[config.mk]
export PLATFORM = ihp-sg13g2
export DESIGN_NAME = msgpass_wr_arbiter
export DESIGN_NICKNAME = d
export VERILOG_FILES = /design/src/rtl/msgpass_wr_arbiter_pkg.sv /design/src/rtl/msgpass_wr_arbiter_req_fifo.sv /design/src/rtl/msgpass_wr_arbiter.sv
export SDC_FILE = /design/constraint.sdc
export NUM_CORES = 1
export LEC_CHECK = 0
export ABC_AREA = 1
export BUFFER_PORTS_ARGS = -buffer_cell sg13g2_buf_2
export CORE_AREA = 24 24 382 385
export DETAILED_ROUTE_END_ITERATION = 8
export DIE_AREA = 0 0 406 409
export MAX_ROUTING_LAYER = Metal4
export PLACE_DENSITY = 0.42
export SETUP_SLACK_MARGIN = 0.05
export SLEW_MARGIN = 20
export SYNTH_ARGS = -nofsm -noshare
export SYNTH_HDL_FRONTEND = slang
export SYNTH_HIERARCHICAL = 1
export SYNTH_SLANG_ARGS = --single-unit
[constraint.sdc]
create_clock -name sys_clk_i -period 5.75 [get_ports sys_clk_i]
set_input_delay 0 -clock sys_clk_i [delete_from_list [all_inputs] [get_ports sys_clk_i]]
set_output_delay 0 -clock sys_clk_i [all_outputs]
set_load 0.02 [all_outputs]
[src/rtl/msgpass_wr_arbiter_pkg.sv]
// Shared configuration for the message-passing buffer and its write-side arbiter.
// Holds buffer geometry, request FIFO depth, the request record and priority type.
package msgPass_config_pkg;

  localparam int MSGPASS_BUFF_ADDR_WIDTH  = 8;
  localparam int MSGPASS_BUFF_RDATA_WIDTH = 32;
  localparam int MSGPASS_WR_FIFO_DEPTH    = 4;

  typedef struct packed {
    logic [MSGPASS_BUFF_ADDR_WIDTH-1:0]  addr;
    logic [MSGPASS_BUFF_RDATA_WIDTH-1:0] data;
  } msgpass_wr_req_t;

  typedef enum logic {
    PRIO_A = 1'b0,
    PRIO_B = 1'b1
  } msgpass_wr_prio_e;

  function automatic msgpass_wr_prio_e msgpass_wr_prio_flip(input msgpass_wr_prio_e prio);
    return (prio == PRIO_A) ? PRIO_B : PRIO_A;
  endfunction

endpackage

[src/rtl/msgpass_wr_arbiter_req_fifo.sv]
// Synchronous request FIFO for one write port of the arbiter.
// Pointers carry one extra wrap bit so full and empty are told apart without a counter.
module msgpass_wr_req_fifo #(
  parameter int WIDTH = 40,
  parameter int DEPTH = 4
) (
  input  logic             clk_i,
  input  logic             rst_i,
  input  logic             flush_i,
  input  logic             push_i,
  input  logic             pop_i,
  input  logic [WIDTH-1:0] din_i,
  output logic             full_o,
  output logic             empty_o,
  output logic [WIDTH-1:0] head_o
);

  localparam int IDX_W = $clog2(DEPTH);
  localparam int PTR_W = IDX_W + 1;

  logic [PTR_W-1:0] wr_ptr_q, wr_ptr_d;
  logic [PTR_W-1:0] rd_ptr_q, rd_ptr_d;
  logic [WIDTH-1:0] mem_q [DEPTH];
  logic [WIDTH-1:0] mem_d [DEPTH];
  logic             do_push;
  logic             do_pop;

  assign full_o  = (wr_ptr_q[PTR_W-1] != rd_ptr_q[PTR_W-1]) &&
                   (wr_ptr_q[IDX_W-1:0] == rd_ptr_q[IDX_W-1:0]);
  assign empty_o = (wr_ptr_q == rd_ptr_q);
  assign head_o  = mem_q[rd_ptr_q[IDX_W-1:0]];

  // A flush cycle discards the incoming push and any pop along with the contents.
  assign do_push = push_i && !full_o && !flush_i;
  assign do_pop  = pop_i && !empty_o && !flush_i;

  always_comb begin
    mem_d    = mem_q;
    wr_ptr_d = wr_ptr_q;
    rd_ptr_d = rd_ptr_q;
    if (do_push) begin
      mem_d[wr_ptr_q[IDX_W-1:0]] = din_i;
      wr_ptr_d = wr_ptr_q + PTR_W'(1);
    end
    if (do_pop) begin
      rd_ptr_d = rd_ptr_q + PTR_W'(1);
    end
    if (flush_i) begin
      wr_ptr_d = '0;
      rd_ptr_d = '0;
    end
  end

  always_ff @(posedge clk_i) begin
    if (rst_i) begin
      wr_ptr_q <= '0;
      rd_ptr_q <= '0;
    end else begin
      wr_ptr_q <= wr_ptr_d;
      rd_ptr_q <= rd_ptr_d;
    end
  end

  always_ff @(posedge clk_i) begin
    mem_q <= mem_d;
  end

endmodule

[src/rtl/msgpass_wr_arbiter.sv]
// Write-side front end of the dual-port message buffer: queues two request streams and
// issues up to two writes per cycle, serialising same-address pairs round-robin.
module msgpass_wr_arbiter
  import msgPass_config_pkg::*;
#(
  parameter int ADDR_W     = MSGPASS_BUFF_ADDR_WIDTH,
  parameter int DATA_W     = MSGPASS_BUFF_RDATA_WIDTH,
  parameter int FIFO_DEPTH = MSGPASS_WR_FIFO_DEPTH,
  parameter int CNT_W      = 16
) (
  input  logic              sys_clk_i,
  input  logic              rst_i,
  input  logic              flush_i,

  input  logic              reqA_valid_i,
  output logic              reqA_ready_o,
  input  logic [ADDR_W-1:0] reqA_addr_i,
  input  logic [DATA_W-1:0] reqA_data_i,

  input  logic              reqB_valid_i,
  output logic              reqB_ready_o,
  input  logic [ADDR_W-1:0] reqB_addr_i,
  input  logic [DATA_W-1:0] reqB_data_i,

  output logic [ADDR_W-1:0] waddr_portA_o,
  output logic [DATA_W-1:0] wdata_portA_o,
  output logic              wen_portA_o,

  output logic [ADDR_W-1:0] waddr_portB_o,
  output logic [DATA_W-1:0] wdata_portB_o,
  output logic              wen_portB_o,

  output logic              idle_o,
  output logic [CNT_W-1:0]  conflict_cnt_o
);

  localparam int REQ_W = ADDR_W + DATA_W;

  logic              full_a, empty_a, pop_a;
  logic              full_b, empty_b, pop_b;
  logic [REQ_W-1:0]  head_a, head_b;
  logic [ADDR_W-1:0] head_a_addr, head_b_addr;
  logic [DATA_W-1:0] head_a_data, head_b_data;

  logic              issue_a, issue_b, collide;

  msgpass_wr_prio_e  prio_q, prio_d;
  logic [CNT_W-1:0]  cnt_q, cnt_d;
  logic              wen_a_q, wen_a_d;
  logic              wen_b_q, wen_b_d;
  logic [ADDR_W-1:0] waddr_a_q, waddr_a_d;
  logic [ADDR_W-1:0] waddr_b_q, waddr_b_d;
  logic [DATA_W-1:0] wdata_a_q, wdata_a_d;
  logic [DATA_W-1:0] wdata_b_q, wdata_b_d;

  assign reqA_ready_o = !full_a;
  assign reqB_ready_o = !full_b;

  msgpass_wr_req_fifo #(
    .WIDTH (REQ_W),
    .DEPTH (FIFO_DEPTH)
  ) u_fifo_a (
    .clk_i   (sys_clk_i),
    .rst_i   (rst_i),
    .flush_i (flush_i),
    .push_i  (reqA_valid_i),
    .pop_i   (pop_a),
    .din_i   ({reqA_addr_i, reqA_data_i}),
    .full_o  (full_a),
    .empty_o (empty_a),
    .head_o  (head_a)
  );

  msgpass_wr_req_fifo #(
    .WIDTH (REQ_W),
    .DEPTH (FIFO_DEPTH)
  ) u_fifo_b (
    .clk_i   (sys_clk_i),
    .rst_i   (rst_i),
    .flush_i (flush_i),
    .push_i  (reqB_valid_i),
    .pop_i   (pop_b),
    .din_i   ({reqB_addr_i, reqB_data_i}),
    .full_o  (full_b),
    .empty_o (empty_b),
    .head_o  (head_b)
  );

  assign head_a_addr = head_a[REQ_W-1 -: ADDR_W];
  assign head_a_data = head_a[DATA_W-1:0];
  assign head_b_addr = head_b[REQ_W-1 -: ADDR_W];
  assign head_b_data = head_b[DATA_W-1:0];

  // Arbitration is suppressed during flush so a dropped head never counts as a collision.
  always_comb begin
    issue_a = 1'b0;
    issue_b = 1'b0;
    collide = 1'b0;
    if (!flush_i) begin
      if (!empty_a && !empty_b && (head_a_addr == head_b_addr)) begin
        collide = 1'b1;
        issue_a = (prio_q == PRIO_A);
        issue_b = (prio_q == PRIO_B);
      end else begin
        issue_a = !empty_a;
        issue_b = !empty_b;
      end
    end
  end

  assign pop_a = issue_a;
  assign pop_b = issue_b;

  always_comb begin
    prio_d    = prio_q;
    cnt_d     = cnt_q;
    wen_a_d   = !issue_a;
    wen_b_d   = !issue_b;
    waddr_a_d = waddr_a_q;
    wdata_a_d = wdata_a_q;
    waddr_b_d = waddr_b_q;
    wdata_b_d = wdata_b_q;
    if (issue_a) begin
      waddr_a_d = head_a_addr;
      wdata_a_d = head_a_data;
    end
    if (issue_b) begin
      waddr_b_d = head_b_addr;
      wdata_b_d = head_b_data;
    end
    if (collide) begin
      prio_d = msgpass_wr_prio_flip(prio_q);
      if (cnt_q != '1) begin
        cnt_d = cnt_q + CNT_W'(1);
      end
    end
  end

  always_ff @(posedge sys_clk_i) begin
    if (rst_i) begin
      prio_q    <= PRIO_A;
      cnt_q     <= '0;
      wen_a_q   <= 1'b1;
      wen_b_q   <= 1'b1;
      waddr_a_q <= '0;
      wdata_a_q <= '0;
      waddr_b_q <= '0;
      wdata_b_q <= '0;
    end else begin
      prio_q    <= prio_d;
      cnt_q     <= cnt_d;
      wen_a_q   <= wen_a_d;
      wen_b_q   <= wen_b_d;
      waddr_a_q <= waddr_a_d;
      wdata_a_q <= wdata_a_d;
      waddr_b_q <= waddr_b_d;
      wdata_b_q <= wdata_b_d;
    end
  end

  assign waddr_portA_o  = waddr_a_q;
  assign wdata_portA_o  = wdata_a_q;
  assign wen_portA_o    = wen_a_q;
  assign waddr_portB_o  = waddr_b_q;
  assign wdata_portB_o  = wdata_b_q;
  assign wen_portB_o    = wen_b_q;
  assign conflict_cnt_o = cnt_q;
  assign idle_o         = empty_a && empty_b && wen_a_q && wen_b_q;

  // The buffer must never see both ports writing the same word in one cycle.
  assert property (@(posedge sys_clk_i) disable iff (rst_i)
    !(!wen_a_q && !wen_b_q && (waddr_a_q == waddr_b_q)));

endmodule

[ihp-sg13g2_excerpts/config.mk]
# From ihp-sg13g2/config.mk (excerpt)
# The design's config.mk overrides what is set with ?=.
export DONT_USE_CELLS += \
sg13g2_lgcp_1 \
sg13g2_sighold \
sg13g2_slgcp_1 \
sg13g2_dfrbp_2
export MIN_ROUTING_LAYER    ?= Metal2
export MAX_ROUTING_LAYER    ?= Metal5
[ihp-sg13g2_excerpts/tech.lef]
# From ihp-sg13g2/lef/sg13g2_tech.lef (excerpt)
LAYER Metal1
  TYPE ROUTING ;
  DIRECTION HORIZONTAL ;
  PITCH 0.42 ;
  WIDTH 0.16 ;
END Metal1
LAYER Metal2
  TYPE ROUTING ;
  DIRECTION VERTICAL ;
  PITCH 0.48 ;
  WIDTH 0.20 ;
END Metal2
LAYER Metal3
  TYPE ROUTING ;
  DIRECTION HORIZONTAL ;
  PITCH 0.42 ;
  WIDTH 0.20 ;
END Metal3
LAYER Metal4
  TYPE ROUTING ;
  DIRECTION VERTICAL ;
  PITCH 0.48 ;
  WIDTH 0.20 ;
END Metal4
LAYER Metal5
  TYPE ROUTING ;
  DIRECTION HORIZONTAL ;
  PITCH 0.42 ;
  WIDTH 0.20 ;
END Metal5
# From ihp-sg13g2/lef/sg13g2_stdcell.lef (excerpt)
SITE CoreSite
  CLASS CORE ;
  SIZE 0.48 BY 3.78 ;
END CoreSite
[ihp-sg13g2_excerpts/setRC.tcl]
# From ihp-sg13g2/setRC.tcl (excerpt)
# kohm/um and pF/um, for estimates until the routed wires are extracted.
set_layer_rc -layer Metal2 -resistance 2.53519E-03 -capacitance 1.69121E-04
set_layer_rc -layer Metal3 -resistance 1.54329E-03 -capacitance 1.82832E-04
set_layer_rc -layer Metal4 -resistance 6.31424E-04 -capacitance 1.66454E-04
set_layer_rc -layer Metal5 -resistance 6.84051E-04 -capacitance 8.57431E-05
set_wire_rc -signal -resistance 2.07259E-03 -capacitance 1.73072E-04
set_wire_rc -clock -resistance 2.48603E-03 -capacitance 1.44812E-04
[ihp-sg13g2_excerpts/cells.lib]
/* An excerpt, not the whole library; the values are those that the flow read. It holds, for a
   selection of cell families, the type with the most total area after synthesis (run 1). It also
   covers part of the worst setup path after synthesis (run 1). Some of that path's arcs have their
   delay table, with only the index points near the path's slews and loads. The other tables are
   samples, cut to their first index points. Other cells, attributes and tables are omitted. */
/* ihp-sg13g2/lib/sg13g2_stdcell_typ_1p20V_25C.lib */
library (sg13g2_stdcell_typ_1p20V_25C) {
  delay_model : table_lookup;
  capacitive_load_unit (1,pf);
  leakage_power_unit : "1pW";
  time_unit : "1ns";
  voltage_unit : "1V";
  nom_temperature : 25;
  nom_voltage : 1.2;
  operating_conditions (sg13g2_stdcell_typ_1p20V_25C) {
    process : 1;
    temperature : 25;
    voltage : 1.2;
  }
  lu_table_template (TIMING_DELAY_7x7ds1) {
    variable_1 : input_net_transition;
    variable_2 : total_output_net_capacitance;
  }
  power_lut_template (passive_POWER_7x1ds1) {
    variable_1 : input_transition_time;
  }
  cell (sg13g2_and4_1) {
    area : 14.5152;
    pin (X) {
      direction : "output";
      function : "(A*B*C*D)";
      timing () {
        related_pin : "D";
        timing_sense : positive_unate;
        timing_type : combinational;
        cell_rise (TIMING_DELAY_7x7ds1) {
          index_1 ("0.0186, 0.0966");
          index_2 ("0.001, 0.0234");
          values ( \
            "0.139669, 0.222515", \
            "0.167619, 0.250848" \
          );
        }
      }
    }
    pin (A) {
      direction : "input";
      capacitance : 0.00236977;
    }
    pin (B) {
      direction : "input";
      capacitance : 0.00249579;
    }
    pin (C) {
      direction : "input";
      capacitance : 0.00249119;
    }
    pin (D) {
      direction : "input";
      capacitance : 0.00249915;
    }
  }
  cell (sg13g2_dfrbpq_1) {
    area : 48.9888;
    cell_leakage_power : 510.516;
    pin (Q) {
      direction : "output";
      function : "IQ";
      timing () {
        related_pin : "CLK";
        timing_sense : non_unate;
        timing_type : rising_edge;
        cell_rise (TIMING_DELAY_7x7ds1) {
          index_1 ("0.0186, 0.0966");
          index_2 ("0.001, 0.0234, 0.039");
          values ( \
            "0.156312, 0.221556, 0.264872", \
            "0.193883, 0.259702, 0.303134" \
          );
        }
      }
    }
    pin (CLK) {
      direction : "input";
      capacitance : 0.00276968;
      internal_power () {
        rise_power (passive_POWER_7x1ds1) {
          index_1 ("0.0186, 0.0966");
          values ( \
            "0.0110468, 0.0106605" \
          );
        }
      }
    }
    pin (D) {
      direction : "input";
      capacitance : 0.00141962;
    }
    pin (RESET_B) {
      direction : "input";
      capacitance : 0.00508666;
    }
    ff (IQ,IQN) {
      clear : "RESET_B'";
      clocked_on : "CLK";
      next_state : "D";
    }
  }
  cell (sg13g2_inv_1) {
    area : 5.4432;
    pin (Y) {
      direction : "output";
      function : "!(A)";
      timing () {
        related_pin : "A";
        timing_sense : negative_unate;
        timing_type : combinational;
        cell_fall (TIMING_DELAY_7x7ds1) {
          index_1 ("0.0186, 0.0966, 0.174, 0.3294");
          index_2 ("0.001, 0.0234");
          values ( \
            "0.0198838, 0.0721482", \
            "0.0396842, 0.11785", \
            "0.0504068, 0.151895", \
            "0.0639681, 0.20284" \
          );
        }
      }
    }
    pin (A) {
      direction : "input";
      capacitance : 0.00286745;
    }
  }
  cell (sg13g2_nand2_1) {
    area : 7.2576;
    cell_leakage_power : 81.2456;
    pin (Y) {
      direction : "output";
      function : "!(A*B)";
    }
    pin (A) {
      direction : "input";
      capacitance : 0.00288593;
    }
    pin (B) {
      direction : "input";
      capacitance : 0.00297812;
    }
  }
  cell (sg13g2_nand3_1) {
    area : 9.072;
    pin (Y) {
      direction : "output";
      function : "!(A*B*C)";
      timing () {
        related_pin : "A";
        timing_sense : negative_unate;
        timing_type : combinational;
        cell_rise (TIMING_DELAY_7x7ds1) {
          index_1 ("0.0186, 0.0966");
          index_2 ("0.001, 0.0234");
          values ( \
            "0.0256186, 0.0893872", \
            "0.0492942, 0.132368" \
          );
        }
      }
    }
    pin (A) {
      direction : "input";
      capacitance : 0.00287977;
    }
    pin (B) {
      direction : "input";
      capacitance : 0.00300949;
    }
    pin (C) {
      direction : "input";
      capacitance : 0.00297917;
    }
  }
  cell (sg13g2_o21ai_1) {
    area : 9.072;
    cell_leakage_power : 126.64;
    pin (Y) {
      direction : "output";
      function : "!((A1+A2)*B1)";
    }
    pin (A1) {
      direction : "input";
      capacitance : 0.00337155;
    }
    pin (A2) {
      direction : "input";
      capacitance : 0.0033406;
    }
    pin (B1) {
      direction : "input";
      capacitance : 0.00320963;
    }
  }
}
### Yosys cells after proc, flatten, opt, wreduce, memory -nomap -nowiden

Index checks and enable logic that the tools add are counted.

* register bits after elaboration: 431
* input port bits: 85
* output and inout bits: 101
* logic and storage cells: 89

* add/sub/neg operators: 5
* $lt $le $gt $ge: 6
* equal/unequal tests: 8
* muxes and demuxes: 19
* bitwise operators: 5
* reduce and logical (&&, ||, !) cells: 26

Operators by type and width (number)
* 160-bit bitwise mux: 2
* 40-bit 2-to-1 mux: 6
* 40-bit binary-select mux with 2-bit select: 2
* 40-bit demux with 2-bit select: 2
* 1-bit logical AND: 17
* 16-bit by 1-bit adder with 16-bit output (second input constant): 1
* 16-bit inequality test (second input constant): 1
* 3-bit by 1-bit adder with 3-bit output (second input constant): 4
* 3-bit >= comparator (second input constant): 4
* 2-bit inverter with 3-bit output: 4
* 8-bit equality test: 1
* 1-bit logical NOT: 7
* 1-bit 2-to-1 mux: 7
* 3-bit equality test: 2
* 3-bit by 1-bit less-than comparator with 1-bit output (second input constant): 2
* 2-bit equality test: 2
* 1-bit inequality test: 2
* 2-bit AND reduction: 1
* 2-bit OR reduction: 1
* 1-bit inverter: 1

### Logic depth before layout (Yosys ltp)

Gate-level depths: netlist (run 1).

* depth after elaboration: 10
* mapped depth: 21
* depth with buffers taken out: 17

### Modules after synthesis

Netlist (run 1), hierarchy kept.

By module, submodules not included
* msgpass_wr_req_fifo: instances 2, cells each 950, area each 14949.1 µm², seq. area each 8132.1 µm²
* msgpass_wr_arbiter: instances 1, cells each 503, area each 8264.5 µm², seq. area each 4849.9 µm²

### Least setup slack after synthesis (run 1)

No wires, ideal clock.

* path kind: reg2reg
* from: register u_fifo_b.rd_ptr_q[1]
* to: register u_fifo_b.rd_ptr_q[1]
* library setup time: 124 ps
* arrival time: 1845 ps
* required time: 5626 ps
* setup slack: 3780 ps
* cell stages (with the launch flop): 19
* path buffers: 3
* period minus slack after synthesis: 1970 ps
* cells stage by stage: dfrbpq_1 > inv_1 > nor2_1 > buf_1 > a22oi_1 > o21ai_1 > xnor2_1 > and4_1 > nand4_1 > or2_1 > nand3_1 > buf_1 > buf_1 > inv_1 > inv_1 > nor3_1 > nand2_1 > nand2_1 > a21oi_1

* longest elaborated chain between the ends: 10
* elaborated cells on any way between the ends: 14
* classes of those cells: add/sub: 1; eq/ne: 2; mux: 5; bitwise: 1; reduce/logical: 5

RTL lines
* start, declared: RTL line msgpass_wr_arbiter_req_fifo.sv:22 `logic [PTR_W-1:0] rd_ptr_q, rd_ptr_d;`
* start signal, assigned: RTL line msgpass_wr_arbiter_req_fifo.sv:60 `rd_ptr_q <= rd_ptr_d;`
* 2-bit inverter with 3-bit output (not written as such): RTL line msgpass_wr_arbiter_req_fifo.sv:31 `assign head_o = mem_q[rd_ptr_q[IDX_W-1:0]];`
* 40-bit binary-select mux with 2-bit select: RTL line msgpass_wr_arbiter_req_fifo.sv:31
* 40-bit 2-to-1 mux (not written as such) (2 in series): RTL line msgpass_wr_arbiter_req_fifo.sv:31
* net head_b[35]: RTL line msgpass_wr_arbiter.sv:41 `logic [REQ_W-1:0] head_a, head_b;`
* 8-bit equality test: RTL line msgpass_wr_arbiter.sv:100 `if (!empty_a && !empty_b && (head_a_addr == head_b_addr)) begin`
* 1-bit logical AND: RTL line msgpass_wr_arbiter.sv:100
* 1-bit 2-to-1 mux: RTL line msgpass_wr_arbiter.sv:100
* 1-bit 2-to-1 mux: RTL line msgpass_wr_arbiter.sv:99 `if (!flush_i) begin`
* net issue_b: RTL line msgpass_wr_arbiter.sv:45 `logic issue_a, issue_b, collide;`
* 1-bit logical AND (2 in series): RTL line msgpass_wr_arbiter_req_fifo.sv:35 `assign do_pop = pop_i && !empty_o && !flush_i;`

The timed path passes the listed nets, and every way through them passes these cells. The select of a mux whose other input is x is not followed.
A chain may end at the register's enable or synchronous reset.

### Worst setup path after layout (run 1)

* from: register u_fifo_b.rd_ptr_q[0]
* to: register wdata_b_q[11], in the netlist wdata_portB_o[11]

* longest elaborated chain between the ends: 8
* elaborated cells on any way between the ends: 11
* classes of those cells: eq/ne: 2; mux: 5; bitwise: 1; reduce/logical: 3

RTL lines
* 2-bit inverter with 3-bit output (not written as such): RTL line msgpass_wr_arbiter_req_fifo.sv:31
* 40-bit binary-select mux with 2-bit select: RTL line msgpass_wr_arbiter_req_fifo.sv:31
* 40-bit 2-to-1 mux (not written as such) (2 in series): RTL line msgpass_wr_arbiter_req_fifo.sv:31
* net head_b[37]: RTL line msgpass_wr_arbiter.sv:41
* 8-bit equality test: RTL line msgpass_wr_arbiter.sv:100
* 1-bit logical AND: RTL line msgpass_wr_arbiter.sv:100
* 1-bit 2-to-1 mux: RTL line msgpass_wr_arbiter.sv:100
* 1-bit 2-to-1 mux: RTL line msgpass_wr_arbiter.sv:99
* end signal, assigned: RTL line msgpass_wr_arbiter.sv:157 `wdata_b_q <= wdata_b_d;`
* end, declared: RTL line msgpass_wr_arbiter.sv:54 `logic [DATA_W-1:0] wdata_b_q, wdata_b_d;`

The timed path passes the listed nets, and every way through them passes these cells. The select of a mux whose other input is x is not followed.

### The excerpt's cells in the synthesized netlist (run 1)

Instances and area
* dfrbpq_1: number 431, area of all instances 21114.2 µm²
* nand2_1: number 606, area of all instances 4398.1 µm²
* o21ai_1: number 325, area of all instances 2948.4 µm²
* inv_1: number 193, area of all instances 1050.5 µm²
* nand3_1: number 30, area of all instances 272.2 µm²
* and4_1: number 2, area of all instances 29.0 µm²
* other types (23): number 816, area of all instances 8350.4 µm²
* total: number 2403, area of all instances 38162.8 µm²

### Cell delays on the worst setup path before layout (run 1)

No wires, ideal clock.

* path kind: reg2reg
* clock arrival at the launching flip-flop: 0.0000 ns

Arcs
* dfrbpq_1: timing arc CLK->Q, edge in and out rise->rise, slew at the input 0.0000 ns, load 0.0117 pF, cell delay 0.1784 ns, arrival at the output 0.1784 ns
* inv_1: timing arc A->Y, edge in and out rise->fall, slew at the input 0.0581 ns, load 0.0149 pF, cell delay 0.0705 ns, arrival at the output 0.2489 ns
* nor2_1: timing arc B->Y, edge in and out fall->rise, slew at the input 0.0577 ns, load 0.0092 pF, cell delay 0.0975 ns, arrival at the output 0.3464 ns
* buf_1: timing arc A->X, edge in and out rise->rise, slew at the input 0.0987 ns, load 0.0308 pF, cell delay 0.1705 ns, arrival at the output 0.5169 ns
* a22oi_1: timing arc A1->Y, edge in and out rise->fall, slew at the input 0.1338 ns, load 0.0031 pF, cell delay 0.0967 ns, arrival at the output 0.6135 ns
* o21ai_1: timing arc B1->Y, edge in and out fall->rise, slew at the input 0.0673 ns, load 0.0091 pF, cell delay 0.0736 ns, arrival at the output 0.6872 ns
* xnor2_1: timing arc A->Y, edge in and out rise->rise, slew at the input 0.1273 ns, load 0.0026 pF, cell delay 0.1171 ns, arrival at the output 0.8043 ns
* and4_1: timing arc D->X, edge in and out rise->rise, slew at the input 0.0688 ns, load 0.0029 pF, cell delay 0.1647 ns, arrival at the output 0.9690 ns
* nand4_1: timing arc A->Y, edge in and out rise->fall, slew at the input 0.0389 ns, load 0.0073 pF, cell delay 0.1149 ns, arrival at the output 1.0839 ns
* or2_1: timing arc B->X, edge in and out fall->fall, slew at the input 0.1224 ns, load 0.0028 pF, cell delay 0.1310 ns, arrival at the output 1.2149 ns
* nand3_1: timing arc A->Y, edge in and out fall->rise, slew at the input 0.0300 ns, load 0.0023 pF, cell delay 0.0329 ns, arrival at the output 1.2478 ns
* buf_1: timing arc A->X, edge in and out rise->rise, slew at the input 0.0278 ns, load 0.0219 pF, cell delay 0.1148 ns, arrival at the output 1.3626 ns
* buf_1: timing arc A->X, edge in and out rise->rise, slew at the input 0.0976 ns, load 0.0347 pF, cell delay 0.1810 ns, arrival at the output 1.5436 ns
* inv_1: timing arc A->Y, edge in and out rise->fall, slew at the input 0.1494 ns, load 0.0057 pF, cell delay 0.0666 ns, arrival at the output 1.6102 ns
* inv_1: timing arc A->Y, edge in and out fall->rise, slew at the input 0.0470 ns, load 0.0060 pF, cell delay 0.0439 ns, arrival at the output 1.6540 ns
* nor3_1: timing arc B->Y, edge in and out rise->fall, slew at the input 0.0378 ns, load 0.0087 pF, cell delay 0.0529 ns, arrival at the output 1.7070 ns
* nand2_1: timing arc B->Y, edge in and out fall->rise, slew at the input 0.0418 ns, load 0.0029 pF, cell delay 0.0401 ns, arrival at the output 1.7470 ns
* nand2_1: timing arc A->Y, edge in and out rise->fall, slew at the input 0.0314 ns, load 0.0028 pF, cell delay 0.0417 ns, arrival at the output 1.7888 ns
* a21oi_1: timing arc B1->Y, edge in and out fall->rise, slew at the input 0.0466 ns, load 0.0014 pF, cell delay 0.0565 ns, arrival at the output 1.8453 ns

* arrival time: 1.8453 ns
* required time: 5.6256 ns
* setup slack: 3.7803 ns

==> results of run 1 <==
[worst max-delay path, stage by stage (launching register included)]
cell             delay (ns)
sg13g2_dfrbpq_1        0.26
sg13g2_nand2_1         0.11
sg13g2_inv_1           0.16
sg13g2_buf_1           0.23
sg13g2_buf_1           0.21
sg13g2_a22oi_1         0.10
sg13g2_o21ai_1         0.13
sg13g2_nor2b_1         0.07
sg13g2_nor4_1          0.19
sg13g2_nand4_1         0.24
sg13g2_or2_1           0.16
sg13g2_nand3_1         0.12
sg13g2_buf_1           0.15
sg13g2_buf_1           0.18
sg13g2_buf_1           0.20
sg13g2_buf_1           0.19
sg13g2_buf_1           0.20
sg13g2_o21ai_1         0.10
sg13g2_a21oi_1         0.07
[final cells by class]
cell class	instances	area, um^2	area share
Timing Repair Buffer	536	4961	0.1057
Multi-Input combinational cell	1565	13720	0.2923
Sequential cell	431	21110	0.4498
Clock inverter	1	5.443	0.0001159
Clock buffer	65	2948	0.06280
Tie cell	431	3128	0.06663
Inverter	195	1065	0.02269
[synth_stat cells (12+ instances only)]
cell type	n
sg13g2_a21oi_1	88
sg13g2_a22oi_1	82
sg13g2_buf_1	131
sg13g2_buf_2	26
sg13g2_buf_4	19
sg13g2_buf_8	33
sg13g2_dfrbpq_1	431
sg13g2_inv_1	193
sg13g2_nand2_1	606
sg13g2_nand2_2	18
sg13g2_nand3_1	30
sg13g2_nand4_1	243
sg13g2_nor2_1	114
sg13g2_nor2b_1	12
sg13g2_o21ai_1	325
sg13g2_xnor2_1	20
[flip-flops by register name, indices dropped and copies added (netlist names)]
signal,flops
conflict_cnt_o,16
prio_q,1
u_fifo_a/mem_q,160
u_fifo_a/rd_ptr_q,3
u_fifo_a/wr_ptr_q,3
u_fifo_b/mem_q,160
u_fifo_b/rd_ptr_q,3
u_fifo_b/wr_ptr_q,3
waddr_portA_o,8
waddr_portB_o,8
wdata_portA_o,32
wdata_portB_o,32
wen_portA_o,1
wen_portB_o,1
[worst paths after layout]
| check | endpoint | slack, ns | cells past startpoint | from |
|---|---|---|---|---|
| worst min register to register | wdata_portA_o[24] | 0.28 | 2 | wdata_portA_o[24] |
| worst min-delay path | u_fifo_a/rd_ptr_q[1] | 0.12 | 4 | flush_i |
| worst max-delay path | wdata_portB_o[11] | 2.56 | 18 | u_fifo_b/rd_ptr_q[0] |
| worst max register to register | wdata_portB_o[11] | 2.56 | 18 | u_fifo_b/rd_ptr_q[0] |
[logic make-up (layout without fill, tap and decap cells)]
logic type,count (synthesis),after routing
and+or+nand+nor,1044,1044
AOI/OAI and AO/OA,499,499
DFF,431,431
buffers and inverters,404,797
xor gates and xnor gates,22,22
other,3,431
[power breakdown]
part | internal, uW | switching, uW
sequential | 4540 | 132
clock | 1640 | 910
combinational | 211 | 320
[repair_timing]
action / in CTS / in global routing
hold buffers: 81 / 0
hold endpoints to repair: 325 / 0
setup buffers: 0 / 0
[layer usage]
layer	wire length, um	GRT usage
Metal5	0	-
Metal4	1247	0.0002792
Metal3	41010	0.1175
Metal2	49200	0.1723
[placed cells by master, fill, tap and decap left out]
cell / count
sg13g2_inv_1: 194
sg13g2_a22oi_1: 82
sg13g2_nor2b_2: 6
sg13g2_buf_1: 270
sg13g2_nor3_1: 3
sg13g2_nor4_1: 1
sg13g2_nand2b_1: 2
sg13g2_nand4_1: 243
sg13g2_buf_16: 65
sg13g2_dfrbpq_1: 431
sg13g2_and4_1: 2
sg13g2_a21oi_1: 88
sg13g2_or2_1: 1
sg13g2_o21ai_1: 325
sg13g2_and3_1: 2
sg13g2_inv_2: 2
sg13g2_buf_2: 185
sg13g2_nor2_1: 114
sg13g2_xor2_1: 2
sg13g2_dlygate4sd3_1: 81
sg13g2_xnor2_1: 20
sg13g2_nand2_2: 18
sg13g2_a21oi_2: 4
sg13g2_nand2_1: 606
sg13g2_nand2b_2: 1
sg13g2_nor2b_1: 12
sg13g2_tiehi: 431
sg13g2_nand3_1: 30
sg13g2_nor3_2: 3
[metrics by stage]
step | power, uW | cell area [um^2] | cells
detailed placement | 5202 | 42670 | 3077
floorplan | 4990 | 41270 | 2831
global route | 8025 | 46950 | 3224
global placement | 5195 | 42670 | 3077
finish | 7759 | 46950 | 3224
CTS | 7819 | 46950 | 3224
==> results.txt, run 1 <==
----------------------------------------------------
[Outcome]
  Result of the run ... complete, no violations

[Routing]
  Number of optimization iterations in the first detailed-route pass ... 4
  DRC marker count from the first detailed-route iteration ... 655
  DRC errors left ... 0
  Vias ... 17980
  Wirelength, routed ... 91450 um
  Antenna-violating nets left ... 0
  Drt wl/cell ... 28.37 um
  DR vias/cell ... 5.577

[Cells and area]
  Ratio of cells with drive above 1 in the final layout ... 0.08809
  Area overhead of the layout relative to synthesis ... 23.00%
  Filler cells ... 8270
  N_diodes ... 0
  Final nets ... 3308
  Final core utilization ... 0.3695

[Synthesis]
  Cell count after synthesis ... 2403
  Total of warnings raised by yosys ... 5
  Portion of the post-synthesis area used by sequential elements ... 0.5533
  Predominant post-synthesis flop cell ... sg13g2_dfrbpq_1
  Cell area after synthesis ... 38170 um^2
  Area leader, netlist ... sg13g2_dfrbpq_1
  Fraction of synthesized cell area taken by the top area cell type ... 0.5533
  Fraction of the mapped netlist area in compound gates ... 0.1230
  Largest family of logic cells by synthesized area ... simple AND/OR/NAND/NOR gates
  Top cells by area, synth ... sg13g2_dfrbpq_1 (55%), sg13g2_nand2_1 (12%), sg13g2_o21ai_1 (7.7%), sg13g2_nand4_1 (6.9%), sg13g2_inv_1 (2.8%)
  Xor and xnor fraction of the mapped netlist area ... 0.008368
  Fraction of the mapped netlist area in simple logic gates ... 0.2282
  Fraction of synthesized area in multiplexers ... 0
  Flops & latches, synth ... 431
  Synthesized area divided by synthesized cell count ... 15.88 um^2
  Unique masters post-synth ... 29

[STA]
  Final-report setup violation count ... 0
  Max Transition Viols Final ... 0
  Headroom to the max-slew limit ... 0.8065
  Worst slack on hold paths ... 0.1171 ns
  Max-fanout violation count ... 0
  Setup slack after layout ... 2.559 ns
  Post-route clock skew ... 0.007529 ns
  Setup_tns ... 0 ns
  Hold Fails Final Rpt ... 0
  Transition at the pin with the smallest max-transition slack ... 0.4852 ns
  Final critical path time including I/O delays and setup ... 3.191 ns
  RSZ-0062 raised after global routing ... false
  Final period util ... 0.5550
  Max Fclk ... 313.4 MHz

[GRT]
  First-pass GRT wire length ... 138500 um
  Number of antenna violations at the first check in global routing ... 0
  Vias in the first global route ... 19290
  Largest net degree at the start of global routing ... 9
  Global route total overflow ... 0
  Total global-route track usage ... 0.09836

[Place]
  Routability congestion estimate ... 0.6252
  Worst Setup Slack post-DPL ... 2.582 ns
  Sum of net half-perimeters after detailed placement ... 72380 um
  IO buf count ... 185

[Setup path]
  Critical path start-end classification ... flop to flop
  Critical path fanouts, max ... 8
  Crit end category ... flop
  Data arrival at the endpoint of the critical path ... 3.36 ns
  CP Launch Type ... flop
  Endpoint required time on the critical path ... 5.92 ns

[Clocking]
  Clock Pin Slew Worst Setup and Hold Paths ... 0.03 ns
  Later-pin clock latency in the skew report ... 0.29 ns
  Deepest level of the CTS H-tree ... 3
  Number of buffers created by CTS ... 63
  Total of cells resized after clock tree synthesis ... 0
  TritonCTS clock tree ... built
  Clk sink count ... 431
  Bufs on Longest Clock Path ... 3
  Root Buffer Master ... sg13g2_buf_16

[Job]
  Count of maximum capacitance violations ... 0

[Floorplanning]
  Total I/O pin count ... 186
  Initial core utilization ... 0.3004
  Well-tap cell count ... 0
  Vertical die dimension ... 409 um
  Area of the core ... 127100 um^2
  # rows ... 94
  Die Footprint ... 166100 um^2
  Die width ... 406 um

[Power]
  Power density normalized to cell area ... 165.3 nW/um^2
  Maximum VDD drop ... 2.708 mV
  Leakage component of the power ... 5.188 uW

[Hold path]
  Type of the worst min-delay path ... input port to flop

----------------------------------------------------
Note: power is estimated with default switching activity, not from simulation.
==> inputs of run 2 (changes only) <==
clock period = 3.1 ns   (was 5.75 ns; I/O delays follow)
==> run 2 against run 1 <==
Net effect:
- via count fell by 0.53%
- fmax increased by 23%
- clock skew about the same
- cell area rose by 0.26%
- register-to-register slack worse by 2.0 ns
- die area unchanged
- first-iteration DRC count fell by 1.2%
- sequential cell count unchanged
- critical path depth is 3 lower
- highest routed layer unchanged
- worst hold slack got worse by 0.022 ns
- cell count up 0.40%
- routed wire length decreased by 0.93%
==> results.txt, run 2 (synthesis results as in run 1) <==
----------------------------------------------------
[Clocking]
  Root Buffer Master ... sg13g2_buf_16
  Clk sink count ... 431 (unchanged)
  Number of buffers created by CTS ... 63 (unchanged)
  Deepest level of the CTS H-tree ... 3 (unchanged)
  Clock Pin Slew Worst Setup and Hold Paths ... 0.02 ns (about the same)
  Later-pin clock latency in the skew report ... 0.30 ns (about the same)
  Bufs on Longest Clock Path ... 3 (unchanged)
  TritonCTS clock tree ... built
  Total of cells resized after clock tree synthesis ... 0 (unchanged)

[Floorplanning]
  Die width ... 406 um (unchanged)
  Area of the core ... 127100 um^2 (unchanged)
  Die Footprint ... 166100 um^2 (unchanged)
  Initial core utilization ... 0.3004 (unchanged)
  Vertical die dimension ... 409 um (unchanged)
  Well-tap cell count ... 0 (unchanged)
  # rows ... 94 (unchanged)
  Total I/O pin count ... 186 (unchanged)

[Cells and area]
  Area overhead of the layout relative to synthesis ... 23.32%
  Commonest non-fill, non-tap cell in the layout ... sg13g2_nand2_1
  Leading cell types in the layout, fill and taps excluded ... sg13g2_nand2_1 (606), sg13g2_dfrbpq_1 (431), sg13g2_tiehi (431)
  Finished Layout Cells ... 3237 (+0.40%)
  N_diodes ... 0 (unchanged)
  Top Registers ... u_fifo_a/mem_q x160, u_fifo_b/mem_q x160
  Post-Layout Inst Area ... 47070 um^2 (+0.26%)
  Final nets ... 3321 (+0.39%)
  Ratio of cells with drive above 1 in the final layout ... 0.09144 (+0.003353)

[Place]
  Instance count after placement with tap cells included ... 3091 (+0.45%)
  Standard cell area after detailed placement ... 42810 um^2 (+0.32%)
  Routability congestion estimate ... 0.6300 (+0.77%)
  IO buf count ... 185 (unchanged)
  Sum of net half-perimeters after detailed placement ... 71750 um (-0.87%)

[STA]
  Headroom to the max-slew limit ... 0.7892 (-0.01724)
  Max Fclk ... 386.7 MHz (+23%)
  RSZ-0062 raised after global routing ... false
  Max Transition Viols Final ... 0 (unchanged)
  Final period util ... 0.8342 (+0.2792)
  Hold Fails Final Rpt ... 0 (unchanged)
  Max-fanout violation count ... 0 (unchanged)
  Post-route clock skew ... 0.007195 ns (-0.0003341 ns)
  Setup_tns ... 0 ns (unchanged)
  Final critical path time including I/O delays and setup ... 2.586 ns (-0.6050 ns)
  Final-report setup violation count ... 0 (unchanged)
  Transition at the pin with the smallest max-transition slack ... 0.5285 ns (+0.04324 ns)

[Routing]
  DRC marker count from the first detailed-route iteration ... 647 (-1.2%)
  Vias ... 17880 (-0.53%)
  WL Metal2 ... 48490 um (-1.4%)
  Routed Metal3 length ... 40690 um (-0.78%)
  Drt wl/cell ... 27.99 um (-1.3%)
  DRC errors left ... 0 (unchanged)
  DR vias/cell ... 5.525 (-0.93%)
  Wirelength, routed ... 90600 um (-0.93%)
  Antenna-violating nets left ... 0 (unchanged)
  Total length of routed Metal4 wires ... 1420 um (+14%)
  Number of optimization iterations in the first detailed-route pass ... 4 (unchanged)

[Setup path]
  Worst path buffer plus inverter count ... 6 (-2)
  Family with the most delay on the worst path ... buffers and inverters
  Cells traversed along the worst timing path ... inv_1, buf_1, buf_1, o21ai_1, o21ai_1, nor2b_1, nor4_1, nand4_1, or2_1, nand3_1, buf_1, buf_1, buf_1, o21ai_1, a21oi_1
  Critical path start-end classification ... flop to flop
  CP most frequent cell ... sg13g2_buf_1
  Data arrival at the endpoint of the critical path ... 2.75 ns (-0.61 ns)
  Crit end category ... flop
  Max incr delay on CP ... 0.27 ns (about the same)
  Endpoint required time on the critical path ... 3.27 ns (-2.65 ns)
  CP Launch Type ... flop
  Critical path fanouts, max ... 8 (unchanged)
  Critical-path cell with the highest stage delay ... sg13g2_buf_1

[Hold path]
  Type of the worst min-delay path ... input port to flop

[Job]
  Count of maximum capacitance violations ... 0 (unchanged)

[GRT]
  Largest net degree at the start of global routing ... 9 (unchanged)
  Vias in the first global route ... 19260 (-0.15%)
  Global route total overflow ... 0 (unchanged)
  First-pass GRT wire length ... 136900 um (-1.1%)
  Number of antenna violations at the first check in global routing ... 0 (unchanged)
  Total global-route track usage ... 0.09745 (-0.0009105)

[Power]
  Leakage component of the power ... 5.189 uW (about the same)
  Power density normalized to cell area ... 305.6 nW/um^2 (+85%)
  Maximum VDD drop ... 25.52 mV (+840%)

[Outcome]
  Result of the run ... complete, no violations

----------------------------------------------------
[run 2: cell count changes in the layout (fill, tap and decap cells not counted)]
cell / previous run / this run
sg13g2_dlygate4sd3_1: 81 / 80
sg13g2_buf_8: 0 / 1
sg13g2_buf_1: 270 / 272
sg13g2_buf_2: 185 / 196
[run 2: final timing paths]
path | cells past startpoint | from | end | slack [ns]
worst min-delay path | 5 | reqA_valid_i | u_fifo_a/mem_q[131] | 0.1
worst max register to register | 15 | u_fifo_b/rd_ptr_q[1] | wdata_portB_o[24] | 0.51
worst min register to register | 2 | wdata_portA_o[14] | wdata_portA_o[14] | 0.28
worst max-delay path | 15 | u_fifo_b/rd_ptr_q[1] | wdata_portB_o[24] | 0.51
[run 2: stage by stage]
step,total power (uW),hold slack [ns],util,worst slack [ns]
2_1_floorplan,9255,0.04990,-,1.130
3_3_place_gp,9624,0.2065,0.3369,0.5472
3_5_place_dp,9637,0.2087,0.3369,0.5039
4_1_cts,14500,0.01495,0.3704,0.4865
5_1_grt,14890,0.05105,0.3704,0.2078
6_report,14380,0.09513,0.3704,0.5140
[run 2: power by group]
part | total (uW) | internal (uW) | switching (uW)
registers | 8650 | 8420 | 236
logic | 981 | 393 | 588
clock network | 4750 | 3050 | 1700
total | 14400 | 11900 | 2520
[run 2: final cells by class]
cell class	instances	area, um^2
tie	431	3128
multi-input combinational	1565	13720
clock buffer	65	2948
fill	8288	80000
clock inverter	1	5.443
timing repair buffer	549	5082
inverter	195	1065
sequential	431	21110
[run 2: worst register-to-register path, stage delays in order (launching register included)]
cell and delay [ns]:
sg13g2_dfrbpq_1 0.20, sg13g2_inv_1 0.07, sg13g2_buf_1 0.17, sg13g2_buf_1 0.21
sg13g2_o21ai_1 0.08, sg13g2_o21ai_1 0.21, sg13g2_nor2b_1 0.08, sg13g2_nor4_1 0.18
sg13g2_nand4_1 0.21, sg13g2_or2_1 0.15, sg13g2_nand3_1 0.10, sg13g2_buf_1 0.27
sg13g2_buf_1 0.19, sg13g2_buf_1 0.18, sg13g2_o21ai_1 0.08, sg13g2_a21oi_1 0.07
[run 2: routing by layer]
metal | up-vias | global-route usage | share of wire
Metal4 | 0 | 0.0009899 | 0.016
Metal3 | 166 | 0.1161 | 0.45
Metal1 | 9674 | - | -
Metal5 | - | - | 0
Metal2 | 8043 | 0.1704 | 0.54
[run 2: what timing repair did]
action / CTS / global route
hold buffers: 80 / 0
setup buffers: 0 / 0
hold endpoints to repair: 320 / 0
==> inputs of run 3 (changes only) <==
ABC_AREA = 0   (was 1)
CORE_AREA = 24 24 372 375   (was 24 24 382 385)
DIE_AREA = 0 0 396 399   (was 0 0 406 409)
PLACE_DENSITY = 0.43   (was 0.42)
clock period = 2.7 ns   (was 3.1 ns; I/O delays follow)
==> run 3 against run 2 <==
Net effect:
- combinational power rose by 6%
- cell count fell by 33%
- clock skew rose by 0.0013 ns
- cell area fell by 4.4%
- fmax rose by 18%
- synthesized area fell by 5.6%
- sequential cell count did not move
- critical endpoint is now waddr_portA_o[1]
==> results.txt, run 3 <==
----------------------------------------------------
[Place]
  Standard cell area after detailed placement ... 40700 um^2 (-4.9%)
  Instance count after placement with tap cells included ... 2007 (-35%)
  Sum of net half-perimeters after detailed placement ... 52820 um (-26%)
  Routability congestion estimate ... 0.6260 (-0.63%)
  Worst Setup Slack post-DPL ... 0.5053 ns (+0.001398 ns)
  IO buf count ... 185 (unchanged)

[Power]
  Leakage component of the power ... 5.035 uW (-3.0%)
  Maximum VDD drop ... 5.570 mV (-78%)
  Power density normalized to cell area ... 356.1 nW/um^2 (+17%)

[STA]
  Hold Fails Final Rpt ... 0 (unchanged)
  Final critical path time including I/O delays and setup ... 2.195 ns (-0.3908 ns)
  Setup_tns ... 0 ns (unchanged)
  Post-route clock skew ... 0.008529 ns (+0.001334 ns)
  RSZ-0062 raised after global routing ... false
  Max Transition Viols Final ... 0 (unchanged)
  Max Fclk ... 455.5 MHz (+18%)
  Transition at the pin with the smallest max-transition slack ... 0.5595 ns (+0.03101 ns)
  Headroom to the max-slew limit ... 0.7769 (-0.01237)
  Max-fanout violation count ... 0 (unchanged)
  Setup slack after layout ... 0.5048 ns (-0.009209 ns)
  Final period util ... 0.8130 (-0.02115)
  Final-report setup violation count ... 0 (unchanged)

[Floorplanning]
  Die Footprint ... 158000 um^2 (-4.8%)
  # rows ... 92 (-2.1%)
  Well-tap cell count ... 0 (unchanged)
  Vertical die dimension ... 399 um (-2.4%)
  Area of the core ... 121000 um^2 (-4.8%)
  Initial core utilization ... 0.2976 (-0.002785)
  Die width ... 396 um (-2.5%)
  Total I/O pin count ... 186 (unchanged)

[Synthesis]
  Total of warnings raised by yosys ... 5 (unchanged)
  Portion of the post-synthesis area used by sequential elements ... 0.5863 (+0.03301)
  Top cells by area, synth ... sg13g2_dfrbpq_1 (59%), sg13g2_mux2_1 (21%), sg13g2_mux4_1 (8.5%), sg13g2_nor2b_1 (4.2%), sg13g2_buf_8 (1.6%)
  Most instantiated library cell after synthesis ... sg13g2_dfrbpq_1
  Cell area after synthesis ... 36010 um^2 (-5.6%)
  Flops & latches, synth ... 431 (unchanged)
  Predominant post-synthesis flop cell ... sg13g2_dfrbpq_1
  Synthesized area divided by synthesized cell count ... 26.66 um^2 (+68%)
  Unique masters post-synth ... 32 (+10%)
  Cell types with the highest counts after synthesis ... sg13g2_dfrbpq_1 (431), sg13g2_mux2_1 (409), sg13g2_nor2b_1 (166)
  Cell count after synthesis ... 1351 (-44%)
  Area leader, netlist ... sg13g2_dfrbpq_1
  Fraction of synthesized cell area taken by the top area cell type ... 0.5863 (+0.03301)

[GRT]
  Global route total overflow ... 0 (unchanged)
  Number of antenna violations at the first check in global routing ... 0 (unchanged)
  Vias in the first global route ... 13490 (-30%)
  Largest net degree at the start of global routing ... 9 (unchanged)
  First-pass GRT wire length ... 104000 um (-24%)
  Total global-route track usage ... 0.07899 (-0.01846)

[Routing]
  DR vias/cell ... 5.459 (-1.2%)
  DRC marker count from the first detailed-route iteration ... 386 (-40%)
  Number of optimization iterations in the first detailed-route pass ... 4 (unchanged)
  DRC errors left ... 0 (unchanged)
  Vias ... 11760 (-34%)
  Wirelength, routed ... 69750 um (-23%)
  Drt wl/cell ... 32.36 um (+16%)
  Antenna-violating nets left ... 0 (unchanged)

[Hold path]
  Hold endpoint ... u_fifo_a/rd_ptr_q[0]
  Type of the worst min-delay path ... input port to flop
  Start point of the worst min-delay path ... flush_i
  Instance count along the most critical hold path ... 3 (-2)

[Setup path]
  Endpoint required time on the critical path ... 2.88 ns (-0.39 ns)
  CP Launch Type ... flop
  Data arrival at the endpoint of the critical path ... 2.37 ns (-0.38 ns)
  Critical path fanouts, max ... 8 (unchanged)
  Reg2Reg Setup Slack ... 0.50 ns (about the same)
  Worst reg2reg endpoint ... waddr_portA_o[1]
  Critical path start-end classification ... flop to flop
  Crit end category ... flop
  Worst-case reg-to-reg path depth ... 9 (-6)
  R2r startpoint ... u_fifo_b/rd_ptr_q[0]

[Cells and area]
  Top Registers ... u_fifo_a/mem_q x160, u_fifo_b/mem_q x160
  Leading cell types in the layout, fill and taps excluded ... sg13g2_dfrbpq_1 (431), sg13g2_tiehi (431), sg13g2_mux2_1 (409)
  Area overhead of the layout relative to synthesis ... 24.92%
  N_diodes ... 0 (unchanged)
  Post-Layout Inst Area ... 44990 um^2 (-4.4%)
  Ratio of cells with drive above 1 in the final layout ... 0.1318 (+0.04034)
  Finished Layout Cells ... 2155 (-33%)
  Final nets ... 2239 (-33%)

[Job]
  Count of maximum capacitance violations ... 0 (unchanged)

[Clocking]
  Post-CTS Setup Repair Bufs ... 0 (unchanged)
  Bufs on Longest Clock Path ... 3 (unchanged)
  Deepest level of the CTS H-tree ... 3 (unchanged)
  Hold-fix buffer count after cts ... 82 (+2.5%)
  Clk sink count ... 431 (unchanged)
  TritonCTS clock tree ... built
  Later-pin clock latency in the skew report ... 0.30 ns (about the same)
  Root Buffer Master ... sg13g2_buf_16
  Total of cells resized after clock tree synthesis ... 0 (unchanged)
  Clock Pin Slew Worst Setup and Hold Paths ... 0.03 ns (about the same)
  Number of buffers created by CTS ... 63 (unchanged)

[Outcome]
  Result of the run ... complete, no violations

----------------------------------------------------
run 3: changes by cell type in the layout (fill, tap and decap cells not counted), moves of 18 or more:
cell and change:
sg13g2_a21oi_1 -70, sg13g2_a22oi_1 -82, sg13g2_buf_1 -159, sg13g2_inv_1 -178, sg13g2_mux2_1 +409, sg13g2_mux4_1 +80, sg13g2_nand2_1 -595, sg13g2_nand2_2 -18
sg13g2_nand3_1 -23, sg13g2_nand4_1 -239, sg13g2_nor2_1 -94, sg13g2_nor2b_1 +154, sg13g2_o21ai_1 -309, sg13g2_or3_1 +18
run 3: kinds of logic (layout without fill, tap and decap cells):
logic type	count (synthesis)	count (layout)	synth area share
buffers and inverters	111	487	0.03622
AND/OR/NAND/NOR	265	265	0.07038
AO/OA/AOI/OAI	35	35	0.008968
other	3	431	0.0006046
XOR/XNOR	17	17	0.006852
multiplexers	489	489	0.2907
flip-flops	431	431	0.5863
run 3: where the power goes:
group / internal [uW] / switching (uW)
clock: 3500 / 1940
sequential: 9360 / 188
combinational: 655 / 383
run 3: worst max-delay path, cell delays in order, from the launching register on:
cell and delay (ns):
sg13g2_dfrbpq_1 0.34, sg13g2_buf_8 0.16, sg13g2_xor2_1 0.09, sg13g2_nor3_1 0.34, sg13g2_buf_1 0.21, sg13g2_nor3_1 0.06, sg13g2_a21oi_1 0.30, sg13g2_buf_4 0.23
sg13g2_buf_2 0.16, sg13g2_mux2_1 0.18
run 3: layout make-up:
type | count | area [um^2]
fillers | 7373 | 76030
inverters | 15 | 81.65
tie cells | 431 | 3128
repair buffers | 406 | 4139
multi-input cells | 806 | 13570
clock buffers | 65 | 2948
flip-flops and latches | 431 | 21110
clock inverters | 1 | 5.443
run 3: routing by layer:
layer   wire (um)  share of wire  global-route usage
Metal2      35080           0.50              0.1279
Metal3      34360           0.49              0.1030
Metal4        312         0.0045                   0
Metal5          0              0                   -
run 3: through the flow:
stage / total power, uW / hold WS (ns) / util
after detailed placement: 10580 / 0.2219 / 0.3363
after floorplan: 10290 / 0.1291 / -
after CTS: 16160 / 0.04931 / 0.3718
after global routing: 16530 / 0.07569 / 0.3718
final: 16020 / 0.1125 / 0.3718
after global placement: 10580 / 0.2206 / 0.3363
run 3: worst max path at each step:
stage                        end  cells past startpoint  slack [ns]                 start
2_1_floorplan  conflict_cnt_o[4]                      9        0.71  u_fifo_b/rd_ptr_q[0]
3_3_place_gp   wdata_portB_o[23]                     10        0.54  u_fifo_b/rd_ptr_q[0]
3_5_place_dp    wdata_portA_o[3]                      9        0.51  u_fifo_b/rd_ptr_q[0]
4_1_cts        wdata_portA_o[29]                      9        0.49  u_fifo_b/rd_ptr_q[0]
5_1_grt        wdata_portA_o[27]                      9        0.36  u_fifo_b/rd_ptr_q[0]
6_report        waddr_portA_o[1]                      9        0.50  u_fifo_b/rd_ptr_q[0]
